### src/rtl/mem_arbiter_pkg.sv
// mem_arbiter_pkg: shared encodings for the unified-memory arbiter.
package mem_arbiter_pkg;
   typedef enum logic [1:0] {ST_IDLE = 2'd0, ST_ACCESS = 2'd1, ST_WAIT = 2'd2} state_e;
   typedef enum logic {GNT_I = 1'b0, GNT_D = 1'b1} gnt_e;
   localparam logic [1:0] MEM_RD = 2'b10;
   localparam logic [1:0] MEM_WR = 2'b01;
   localparam int CNT_W = 3;
endpackage

### src/rtl/mem_arbiter_lat_counter.sv
// mem_lat_counter: load/decrement counter with zero flag that times RAM read latency.
module mem_lat_counter
   import mem_arbiter_pkg::*;
(
   input  logic             clk,
   input  logic             rst,
   input  logic             load_i,
   input  logic             dec_i,
   input  logic [CNT_W-1:0] val_i,
   output logic [CNT_W-1:0] cnt_o,
   output logic             zero_o
);
   logic [CNT_W-1:0] cnt_q;
   always_ff @(posedge clk)
      cnt_q <= rst ? '0 : load_i ? val_i : dec_i ? cnt_q - CNT_W'(1) : cnt_q;
   assign cnt_o  = cnt_q;
   assign zero_o = cnt_q == '0;
endmodule

### src/rtl/mem_arbiter.sv
// mem_arbiter: serialises fetch and data accesses onto one single-port RAM.
// Define MEM_ARB_RR_EN for round-robin arbitration; default is fixed data priority.
module mem_arbiter
   import mem_arbiter_pkg::*;
#(
   parameter int DATA_W = 8,
   parameter int ADDR_W = 8,
   parameter int RD_LAT = 1,
   parameter int I_BASE = 0
) (
   input  logic              CLK,
   input  logic              rst,
   input  logic              i_req,
   input  logic [ADDR_W-1:0] i_addr,
   output logic [DATA_W-1:0] i_rdata,
   output logic              i_ack,
   input  logic              d_req,
   input  logic              d_we,
   input  logic [ADDR_W-1:0] d_addr,
   input  logic [DATA_W-1:0] d_wdata,
   output logic [DATA_W-1:0] d_rdata,
   output logic              d_ack,
   output logic [1:0]        mem_ctrl,
   output logic [ADDR_W-1:0] mem_addr,
   output logic [DATA_W-1:0] mem_wdata,
   input  logic [DATA_W-1:0] mem_rdata
);
   state_e            state_q, state_d;
   gnt_e              who_q, who_d;
   logic              we_q, we_d, i_ack_q, i_ack_d, d_ack_q, d_ack_d;
   logic [1:0]        ctrl_q, ctrl_d;
   logic [ADDR_W-1:0] addr_q, addr_d;
   logic [DATA_W-1:0] wdata_q, wdata_d;
   logic              grant_data, done, cnt_load, cnt_dec, cnt_zero;
   logic [CNT_W-1:0]  cnt;

`ifdef MEM_ARB_RR_EN
   gnt_e last_q;
   assign grant_data = d_req && (!i_req || last_q == GNT_I);
   always_ff @(posedge CLK)
      last_q <= rst ? GNT_D : (state_q == ST_IDLE && (i_req || d_req)) ? (grant_data ? GNT_D : GNT_I) : last_q;
`else
   assign grant_data = d_req;
`endif

   mem_lat_counter u_cnt (
      .clk   (CLK),
      .rst   (rst),
      .load_i(cnt_load),
      .dec_i (cnt_dec),
      .val_i (CNT_W'(RD_LAT - 1)),
      .cnt_o (cnt),
      .zero_o(cnt_zero)
   );

   always_comb begin
      state_d  = state_q;
      who_d    = who_q;
      we_d     = we_q;
      addr_d   = addr_q;
      wdata_d  = wdata_q;
      ctrl_d   = 2'b00;
      done     = 1'b0;
      cnt_load = 1'b0;
      cnt_dec  = 1'b0;
      case (state_q)
         ST_IDLE: if (i_req || d_req) begin
            state_d = ST_ACCESS;
            who_d   = grant_data ? GNT_D : GNT_I;
            we_d    = grant_data && d_we;
            addr_d  = grant_data ? d_addr : i_addr + ADDR_W'(I_BASE);
            wdata_d = grant_data ? d_wdata : wdata_q;
            ctrl_d  = (grant_data && d_we) ? MEM_WR : MEM_RD;
         end
         ST_ACCESS: begin
            state_d  = ST_WAIT;
            cnt_load = !we_q;
            done     = we_q || (RD_LAT == 1);
         end
         ST_WAIT: begin
            state_d = (i_ack_q || d_ack_q) ? ST_IDLE : ST_WAIT;
            cnt_dec = !cnt_zero;
            // ack is registered, so it is raised one cycle before the counter hits zero
            done    = !(i_ack_q || d_ack_q) && cnt == CNT_W'(1);
         end
         default: state_d = ST_IDLE;
      endcase
      i_ack_d = done && who_q == GNT_I;
      d_ack_d = done && who_q == GNT_D;
   end

   always_ff @(posedge CLK) begin
      if (rst) begin
         state_q <= ST_IDLE;
         who_q   <= GNT_D;
         we_q    <= 1'b0;
         ctrl_q  <= 2'b00;
         addr_q  <= '0;
         wdata_q <= '0;
         i_ack_q <= 1'b0;
         d_ack_q <= 1'b0;
      end else begin
         state_q <= state_d;
         who_q   <= who_d;
         we_q    <= we_d;
         ctrl_q  <= ctrl_d;
         addr_q  <= addr_d;
         wdata_q <= wdata_d;
         i_ack_q <= i_ack_d;
         d_ack_q <= d_ack_d;
      end
   end

   assign mem_ctrl  = ctrl_q;
   assign mem_addr  = addr_q;
   assign mem_wdata = wdata_q;
   assign i_ack     = i_ack_q;
   assign d_ack     = d_ack_q;
   assign i_rdata   = mem_rdata;
   assign d_rdata   = mem_rdata;
endmodule

### config.mk
export PLATFORM = asap7
export DESIGN_NAME = mem_arbiter
export DESIGN_NICKNAME = d
export VERILOG_FILES = /design/src/rtl/mem_arbiter_pkg.sv /design/src/rtl/mem_arbiter_lat_counter.sv /design/src/rtl/mem_arbiter.sv
export SDC_FILE = /design/constraint.sdc
export NUM_CORES = 1
export LEC_CHECK = 0
export BUFFER_PORTS_ARGS = -buffer_cell BUFx2_ASAP7_75t_R
export CAP_MARGIN = 20
export CORE_AREA = 1 1 7.8 8
export CORNER = BC
export DETAILED_ROUTE_END_ITERATION = 16
export DIE_AREA = 0 0 8.8 9
export HOLD_SLACK_MARGIN = 10.0
export PLACE_DENSITY = 0.74
export SYNTH_ARGS = -nofsm -noshare
export SYNTH_HDL_FRONTEND = slang
export SYNTH_SLANG_ARGS = --single-unit
### constraint.sdc
# times in ps, capacitances in fF
create_clock -name CLK -period 440 [get_ports CLK]
set_clock_uncertainty 5 [all_clocks]
set_input_delay 44 -clock CLK [delete_from_list [all_inputs] [get_ports CLK]]
set_output_delay 44 -clock CLK [all_outputs]
set_load 0.5 [all_outputs]
# After elaboration in Yosys (flattened, before gate mapping)
# Cells that the tools add are included.
# Widths: inputs -> output; s select.
# classes
n_mux,9
eq_ne,4
bitwise,3
reduce_logical,15
add_sub_neg,1
# ops
op,n
$mux 8,1
$mux 2,3
$pmux 2 s3,1
$logic_and 1x1->1,4
$eq 3x1->1 const B,1
$logic_not 1->1,3
$logic_not 3->1,1
$mux 1,3
$not 1->1,3
$reduce_and 3->1,1
$reduce_or 3->1,1
$sub 3x1->3 const B,1
$eq 2x1->1 const B,1
$eq 2x2->1 const B,1
$logic_not 2->1,1
$logic_or 1x1->1,2
$ne 2x2->1 const B,1
$pmux 1 s2,1
$reduce_and 2->1,1
$reduce_or 2->1,1
# totals
input_bits,37
ff_bits,27
elab_cells,41
output_inout_bits,36

# Depth between registers and ports, before layout
# Gate-level depths: netlist of run 1.
# depth
ltp_word,5
ltp_mapped,5
ltp_nobuf,3

# Hierarchy
# Synthesis of run 1 repeated with hierarchy kept, for this count alone.
# unflattened
hier_cells,154
area_unflattened_um2,18.764
# by_module_without_submodules
module,seq_area_each_um2,cells_each,n_inst,area_each_um2
mem_arbiter,6.998,133,1,16.155
mem_lat_counter,0.875,21,1,2.610

# Least setup slack after synthesis of run 1
# Ideal clock, no wire load.
# synth_timing
path_kind,input-to-reg
startpoint,input port d_req
endpoint,"register addr_q[0], in the netlist mem_addr[0]"
required_ps,420.7
path_buffers,2
setup_time_ps,14.3
cell_stages,5
setup_slack_ps,290.7
t_arrival_ps,130.0
path_cell_list,BUFx6f OA211x2 OR2x6 BUFx12f OAI22x1
# synth_via
elab_chain_cells,2
elab_cells_between_ends,3
classes_between,1 x mux; 2 x reduce/logical
# synth_rtl
element,line_no,text
start: declaration,mem_arbiter.sv:17,"input logic d_req,"
$logic_or 1x1->1,mem_arbiter.sv:67,ST_IDLE: if (i_req || d_req) begin
$reduce_and 2->1 (no line),n/a,
end signal: assignment,mem_arbiter.sv:107,addr_q <= addr_d;
end: declaration,mem_arbiter.sv:32,"logic [ADDR_W-1:0] addr_q, addr_d;"
# Several ways; a longest one is shown, not always the timed one.
# A chain may end at the register's enable or synchronous reset.

# Final worst setup path of run 1
# layout_timing
startpoint,register state_q[0]
endpoint,"register ctrl_q[0], in the netlist mem_ctrl[0]"
# layout_via
elab_chain_cells,3
# layout_rtl
element,line_no,text
start: declaration,mem_arbiter.sv:28,"state_e state_q, state_d;"
start signal: assignment,mem_arbiter.sv:103,state_q <= state_d;
$logic_not 2->1,mem_arbiter.sv:66,case (state_q)
$not 1->1 (no line),n/a,
$reduce_or 3->1 (no line),n/a,
end signal: assignment,mem_arbiter.sv:106,ctrl_q <= ctrl_d;
end: declaration,mem_arbiter.sv:31,"logic [1:0] ctrl_q, ctrl_d;"
# No other way between the ends.

==> results of run 1 <==
## Yosys cell counts
cell type  instances  area, um^2
AND2x2             3      0.2624
AND3x1             2      0.1750
AND4x2             1      0.1166
AND5x1             1      0.1166
AO21x1             1     0.08748
AO31x2             2      0.4666
AOI21x1            2      0.2333
BUFx12f            1      0.2624
BUFx2             18       1.312
BUFx3              1     0.08748
BUFx4f             1      0.1166
BUFx6f             3      0.4374
DFFHQNx1          27       7.873
INVx1             36       1.575
NAND2x1           18       1.575
NAND3x2            1      0.2916
NOR2x1             1     0.08748
NOR3x1             1      0.1604
OA211x2           12       1.400
OA21x2             9      0.9185
OAI22x1            9       1.312
OR2x6              1      0.1750
OR4x1              1      0.1021
OR5x1              1      0.1166
## final cells by class
cell class	count	share of cell area [%]
flip-flops and latches	27	35.06
multi-input cells	66	33.83
repair buffers	48	15.58
inverters	36	7.013
well taps	50	6.494
clock buffers	4	2.013
## worst max path at each step
stage | cells past startpoint | to
floorplan | 5 | mem_addr[0]
global placement | 4 | mem_ctrl[0]
detailed placement | 4 | mem_ctrl[0]
CTS | 3 | mem_ctrl[0]
global route | 3 | mem_ctrl[0]
finish | 3 | mem_ctrl[0]
## metal layers
metal  wire length, um  track usage (%)
M2                 123            10.87
M5                  15            1.744
M7                   0                0
M6                   1           0.1667
M4                  51            4.167
M3                 113            7.762
## flip-flops by register name, indices dropped and copies added, names as in the netlist
register     flops
mem_addr         8
who_q            1
u_cnt.cnt_o      3
state_q          2
mem_ctrl         2
i_ack            1
d_ack            1
mem_wdata        8
we_q             1
## critical path: stages, from the launching register on
cell	delay, ps
DFFHQNx1	64
OA211x2	47
NAND2x1	43
NOR2x1	18
## power by group
| group | switching, W | internal (W) | leakage, nW |
|---|---|---|---|
| clock network | 0.0000279 | 0.0000249 | 0.359 |
| logic | 0.0000210 | 0.0000246 | 7.66 |
| registers | 0.00000712 | 0.000104 | 4.36 |
| total | 0.0000561 | 0.000153 | 12.4 |
## logic make-up after synthesis
kind of cell           count (synthesis)
flip-flops                            27
AO/OA/AOI/OAI                         35
buffers and inverters                 60
AND/OR/NAND/NOR                       31
## per-stage QoR
stage	utilization, %	total power (W)	instances	worst slack, ps
2_1_floorplan	-	0.0001528	153	290.7
3_3_place_gp	48.29	0.0001601	227	245.6
4_1_cts	49.28	0.0002102	231	259.4
5_1_grt	49.28	0.0002156	231	252.6
6_report	49.28	0.0002091	231	260.9
3_5_place_dp	48.29	0.0001602	227	244.8
==> flow_summary.toml, run 1 <==
[timing]
max_freq_mhz = 5584
drv_slew = 0
hold_viol = 0
fin_crit_ps = 179.1
relSlewSlack_pct = 72.18
worst_hold_slack_ps = 18.59
rsz0062_at_grt = "no"
fin_crit_sh_pct = 40.70
worstMarginPinSlew_ps = 89.03
fin_setup_tns_ps = 0
report.final.setup_viol = 0

[setup_path]
reg2reg_depth = 3
crit_start = "state_q[0]"
regToRegStartpoint = "state_q[0]"
required_ps = 472
critical_path_class = "flip-flop to flip-flop"
end_kind = "flip-flop"
cp-start-kind = "flip-flop"
rrSetupSlack_ps = 261
r2r_end = "mem_ctrl[0]"
path_max_fanout = 11
arrival_ps = 211

[synthesis]
yosysSeqAreaShare_pct = 40.88
synth_comb_area_leader = "compound AO/OA/AOI/OAI gates"
ys_warn_count = 1
synth_compound_area_share_pct = 22.94
synth-adder-area-share_pct = 0
ys_ff_latch = 27
ys_types = 24
synth_xor_area_share_pct = 0
avgSynthCellArea_um2 = 0.1259
syn_inst = 153
synth-simple-area-share_pct = 16.50
synth_area_um2 = 19.26
synth_fp_nets = 190

[place]
hpwl_um = 242.2
globalplace.congestion = 0.5126
io_buffers = 48
place_area_um2 = 22.00

[drt]
num_vias = 1249
antenna_left = 0
totalWireLength_um = 305
vias_per_cell = 5.407
drtIter0Drc = 16
drc = 0
wl_per_cell_um = 1.320
drt_pass1_iterations = 2

[floorplan]
die_w_um = 8.800
core_um2 = 45.56
design.portCount = 73
die-area_um2 = 79.20
rows = 25
initial_utilization_pct = 42.27
die_y_um = 9

[global_route]
grt_first_pass_wirelength_um = 502
overflow = 0
grt_usage_pct = 4.955
grt_max_degree = 20
grt_pass1_vias = 1132

[cts]
insertion_delay_ps = 38
postCtsSetupBuffers = 0
cts_tree = "done"
cts_hold_repair.buffers = 0
path_clk_slew_ps = 34
htreeDepth = 1
cts_root_buf = "BUFx2"
cts_resized = 0
cts_sinks = 27
ctsLongestPathBuffers = 2
numCtsBuffers = 3

[power_and_ir_drop]
power_leakage_nw = 12.38
ir_drop_mv = 1.562
power_density_nw_per_um2 = 9311

[cells_and_area]
diodes = 0
multi_input_area_um2 = 7.596
drive_gt1_share_pct = 44.75
mostFrequentLayoutCell = "BUFx2"
ff_latch_area_um2 = 7.873
final_area_um2 = 22.45
layout.nets = 219
final_cell_mix = "51 x BUFx2, 36 x INVx1, 27 x DFFHQNx1, 18 x NAND2x1, 12 x OA211x2"
num-fill-cells = 250
areaGrowthSynthToFinish_pct = 16.58

[worst_hold_path]
whs_path_depth = 2
hp-class = "input port to flip-flop"
holdPathEnd = "mem_wdata[6]"
min_from = "d_wdata[6]"

[run]
drv_cap = 0

[status]
outcome = "completed"
Note: power is estimated with default switching activity, not from simulation.
==> inputs of run 2 (changes only) <==
- PLACE_DENSITY: 0.74 -> 0.77
- clock period: 440 -> 163 ps (I/O delays scaled with it)
==> run 2 against run 1 <==
Critical path depth rose by 1; final cell count rose by 25%; hold slack got worse by 8.3 ps; largest cell class unchanged; critical path type unchanged; non-clock buffer count rose by 57; critical endpoint is now mem_addr[6]; first-iteration DRC count fell by 25%; register-to-register slack got worse by 250 ps; fmax rose by 17%.
==> flow_summary.toml, run 2 (synthesized netlist as in run 1, its figures left out) <==
[run]
drv_cap = 0

[cells_and_area]
final_area_um2 = 26.52
mostFrequentLayoutCell = "BUFx2"
final_core_util_pct = 58.21
final_cell_mix = "104 x BUFx2, 36 x INVx1, 27 x DFFHQNx1, 18 x NAND2x1, 12 x OA211x2"
drive_gt1_share_pct = 57.98
diodes = 0
layout.nets = 276
areaGrowthSynthToFinish_pct = 37.70
num-fill-cells = 234

[drt]
drtIter0Drc = 12
num_vias = 1500
wl_m4_um = 55
drc = 0
totalWireLength_um = 376
antenna_left = 0
vias_per_cell = 5.208
wl_m2_um = 123
drt_pass1_iterations = 3
dr_wl_m3_um = 184
wl_per_cell_um = 1.306

[setup_path]
end_kind = "flip-flop"
cp-start-kind = "flip-flop"
required_ps = 188
critical_path_class = "flip-flop to flip-flop"
path_max_fanout = 9
crit_family = "flip-flops"
slowest_stage = "DFFHQNx1"
path_cells = "OA211x2 > OR2x6 > OAI22x1 > BUFx2"
arrival_ps = 178
cpPeakStageDelay_ps = 49
cp_num_buf_inv = 1

[timing]
drv_slew = 0
worst_hold_slack_ps = 10.33
rsz0062_at_grt = "no"
fin_crit_ps = 152.8
hold_viol = 0
report.final.setup_viol = 0
fin_setup_tns_ps = 0
max_freq_mhz = 6543
relSlewSlack_pct = 81.53
worstMarginPinSlew_ps = 59.11
fin_crit_sh_pct = 93.77

[worst_hold_path]
hp-class = "input port to flip-flop"

[cts]
insertion_delay_ps = 37
cts_tree = "done"
cts_resized = 0
cts_sinks = 27
ctsLongestPathBuffers = 2
htreeDepth = 1
postCtsSetupBuffers = 0
cts_root_buf = "BUFx2"
numCtsBuffers = 3
cts_hold_repair.buffers = 52
path_clk_slew_ps = 32

[power_and_ir_drop]
power_switching_w = 0.0001589
power_density_nw_per_um2 = 21370
p_clk_share_pct = 18.6
p_seq_share_pct = 52.0
power_leakage_nw = 15.02
ir_drop_mv = 5.406
comb_power_share_pct = 29.4
swShare_pct = 28.03
power_w = 0.0005668
internal_power_w = 0.0004079

[floorplan]
rows = 25
die_w_um = 8.800
design.portCount = 73
die_y_um = 9
core_um2 = 45.56
initial_utilization_pct = 42.27
die-area_um2 = 79.20

[place]
io_buffers = 48
globalplace.congestion = 0.5103
place_area_um2 = 22.44
hpwl_um = 263

[global_route]
overflow = 0
grt_first_pass_wirelength_um = 636
grt_usage_pct = 6.181
grt_pass1_vias = 1556
grt_max_degree = 18

[status]
outcome = "completed"
run 2: final timing paths:
kind / startpoint / end / slack, ps / cells past startpoint
worst min-delay path: i_req / mem_ctrl[1] / 10 / 3
worst min register to register: u_cnt.cnt_o[2] / u_cnt.cnt_o[2] / 35 / 1
worst max register to register: state_q[1] / mem_addr[6] / 10 / 4
worst max-delay path: state_q[1] / mem_addr[6] / 10 / 4
run 2: metrics by stage:
| stage | setup slack (ps) | std cells |
|---|---|---|
| finish | 10.16 | 288 |
| global route | 5.237 | 288 |
| CTS | 11.26 | 288 |
| detailed placement | 14.40 | 232 |
| global placement | 16.25 | 232 |
| floorplan | 15.31 | 153 |
run 2: tightest hold or removal path, delay by kind of cell:
family / cells / cell delay, ps
compound gates: 1 / 25
simple gates: 1 / 14
buf+inv: 1 / 11
run 2: layout make-up:
cell class | instances | area (um^2) | share of cell area (%)
sequential | 27 | 7.873 | 29.69
tap | 50 | 1.458 | 5.498
inverter | 36 | 1.575 | 5.937
clock buffer | 4 | 0.2916 | 1.100
multi-input combinational | 66 | 7.596 | 28.64
timing repair buffer | 105 | 7.727 | 29.14
run 2: per-layer routing:
layer	vias to the layer above	global-route usage, %
M3	80	12.96
M5	9	1.294
M1	639	-
M4	33	4.688
M7	-	0
M2	739	11.04
M6	0	0.1667
run 2: power by group through the flow:
stage	clock, W	combinational [W]	sequential [W]
6_report	0.000105	0.000167	0.000295
5_1_grt	0.000113	0.000175	0.000296
4_1_cts	0.000107	0.000166	0.000295
3_5_place_dp	0	0.000134	0.000304
3_3_place_gp	0	0.000132	0.000304
2_1_floorplan	0	0.000110	0.000302
==> inputs of run 3 (changes only) <==
- SETUP_SLACK_MARGIN: default -> 20.0
==> run 3 against run 2 <==
Count of clock-buffer cells in the layout unchanged; critical path depth stayed put; design area grew 1.9%; register-to-register slack improved by 12 ps; critical endpoint is now d_ack; largest power group unchanged.
==> flow_summary.toml, run 3 (synthesized netlist as in run 1, its figures left out) <==
[setup_path]
cpPeakStageDelay_ps = 48
slowest_stage = "DFFHQNx1"
critical_path_class = "flip-flop to flip-flop"
arrival_ps = 166
cp-start-kind = "flip-flop"
end_kind = "flip-flop"
path_max_fanout = 5
required_ps = 188
path_cells = "BUFx6f > INVx2 > AND5x1 > OA211x2"

[cells_and_area]
areaGrowthSynthToFinish_pct = 40.27
final_core_util_pct = 59.30
layout.nets = 280
multi_input_area_um2 = 7.757
diodes = 0
drive_gt1_share_pct = 58.68
ff_latch_area_um2 = 7.873
num-fill-cells = 226
mostFrequentLayoutCell = "BUFx2"
final_cell_mix = "104 x BUFx2, 35 x INVx1, 27 x DFFHQNx1, 18 x NAND2x1, 12 x OA211x2"

[timing]
worstMarginPinSlew_ps = 44.48
fin_crit_ps = 141.3
hold_viol = 0
max_freq_mhz = 7078
fin_crit_sh_pct = 86.68
fin_setup_tns_ps = 0
report.final.setup_viol = 0
rsz0062_at_grt = "no"
relSlewSlack_pct = 86.10
drv_slew = 0

[run]
drv_cap = 0

[global_route]
grt_max_degree = 18
grt_first_pass_wirelength_um = 648
grt_pass1_vias = 1602
grt_usage_pct = 6.476
overflow = 0

[drt]
totalWireLength_um = 407
drt_pass1_iterations = 2
drtIter0Drc = 14
wl_per_cell_um = 1.394
drc = 0
num_vias = 1557
antenna_left = 0
vias_per_cell = 5.332

[status]
outcome = "completed"

[power_and_ir_drop]
power_leakage_nw = 15.52
comb_power_share_pct = 30.0
p_seq_share_pct = 51.5
swShare_pct = 28.25
internal_power_w = 0.0004102
p_clk_share_pct = 18.5
power_density_nw_per_um2 = 21160
power_switching_w = 0.0001615
ir_drop_mv = 4.551

[place]
globalplace.congestion = 0.5156
io_buffers = 48
hpwl_um = 260.9

[cts]
htreeDepth = 1
insertion_delay_ps = 37
cts_tree = "done"
cts_sinks = 27
path_clk_slew_ps = 32
numCtsBuffers = 3
cts_root_buf = "BUFx2"
ctsLongestPathBuffers = 2

[floorplan]
core_um2 = 45.56
rows = 25
die_w_um = 8.800
design.portCount = 73
die-area_um2 = 79.20
initial_utilization_pct = 42.27
die_y_um = 9

[worst_hold_path]
hp-class = "input port to flip-flop"
==> run 3: cell count changes in the layout (fill, tap and decap cells not counted) <==
cell     previous run  this run
INVx1              36        35
INVx2               0         1
NAND3x1             0         1
BUFx3               5         7
BUFx6f              0         1
==> run 3: layer usage <==
| metal | routed length [um] | track usage, % | vias to the layer above |
|---|---|---|---|
| M7 | 0 | 0 | - |
| M2 | 141 | 11.21 | 773 |
| M1 | - | - | 649 |
| M4 | 55 | 4.531 | 42 |
| M6 | 0 | 0.1667 | 0 |
| M5 | 31 | 3.262 | 6 |
| M3 | 177 | 12.80 | 87 |
==> run 3: path summary, 6_finish.rpt <==
path,from,to,slack [ps],cells past startpoint
worst max-delay path,state_q[1],d_ack,22,4
worst min-delay path,rst,u_cnt.cnt_o[0],11,4
worst max register to register,state_q[1],d_ack,22,4
worst min register to register,mem_addr[6],mem_addr[6],31,1
==> run 3: worst max-delay path, delay by kind of cell, from the launching register on <==
family                 cells  cell delay, ps
flip-flops                 1              48
AND/OR/NAND/NOR            1              31
AO/OA/AOI/OAI              1              20
buffers and inverters      2              29
==> run 3: area by class of cell <==
type / count / share of cell area, %
inverter: 36 / 5.882
tap: 50 / 5.397
clock buffer: 4 / 1.079
multi-input combinational: 67 / 28.71
sequential: 27 / 29.14
timing repair buffer: 108 / 29.79
==> run 3: timing repair <==
action / in CTS / in global routing
endpoints found under the setup margin: 3 / 10
hold endpoints to repair: 22 / 0
resized for setup: 1 / 0
hold buffers: 52 / 0
pin swaps: 1 / 1
gates cloned: 0 / 1
setup buffers: 1 / 2
==> run 3: power groups by stage <==
stage	clock network (W)	registers, W	logic (W)
finish	0.000106	0.000295	0.000172
global route	0.000113	0.000296	0.000180
CTS	0.000108	0.000295	0.000166
detailed placement	0	0.000304	0.000135
global placement	0	0.000304	0.000134
floorplan	0	0.000302	0.000111
==> run 3: stage by stage <==
| stage | setup WS (ps) | instance area [um^2] | total power [W] | instances | hold WS (ps) |
|---|---|---|---|---|---|
| floorplan | 16.36 | 19.29 | 0.0004132 | 153 | 17.97 |
| global placement | 16.38 | 22.50 | 0.0004378 | 232 | 27.62 |
| detailed placement | 14.83 | 22.50 | 0.0004387 | 232 | 27.62 |
| CTS | 20.61 | 26.68 | 0.0005682 | 289 | 10.25 |
| global route | 19.09 | 27.02 | 0.0005888 | 292 | 10.16 |
| finish | 21.71 | 27.02 | 0.0005717 | 292 | 11.00 |
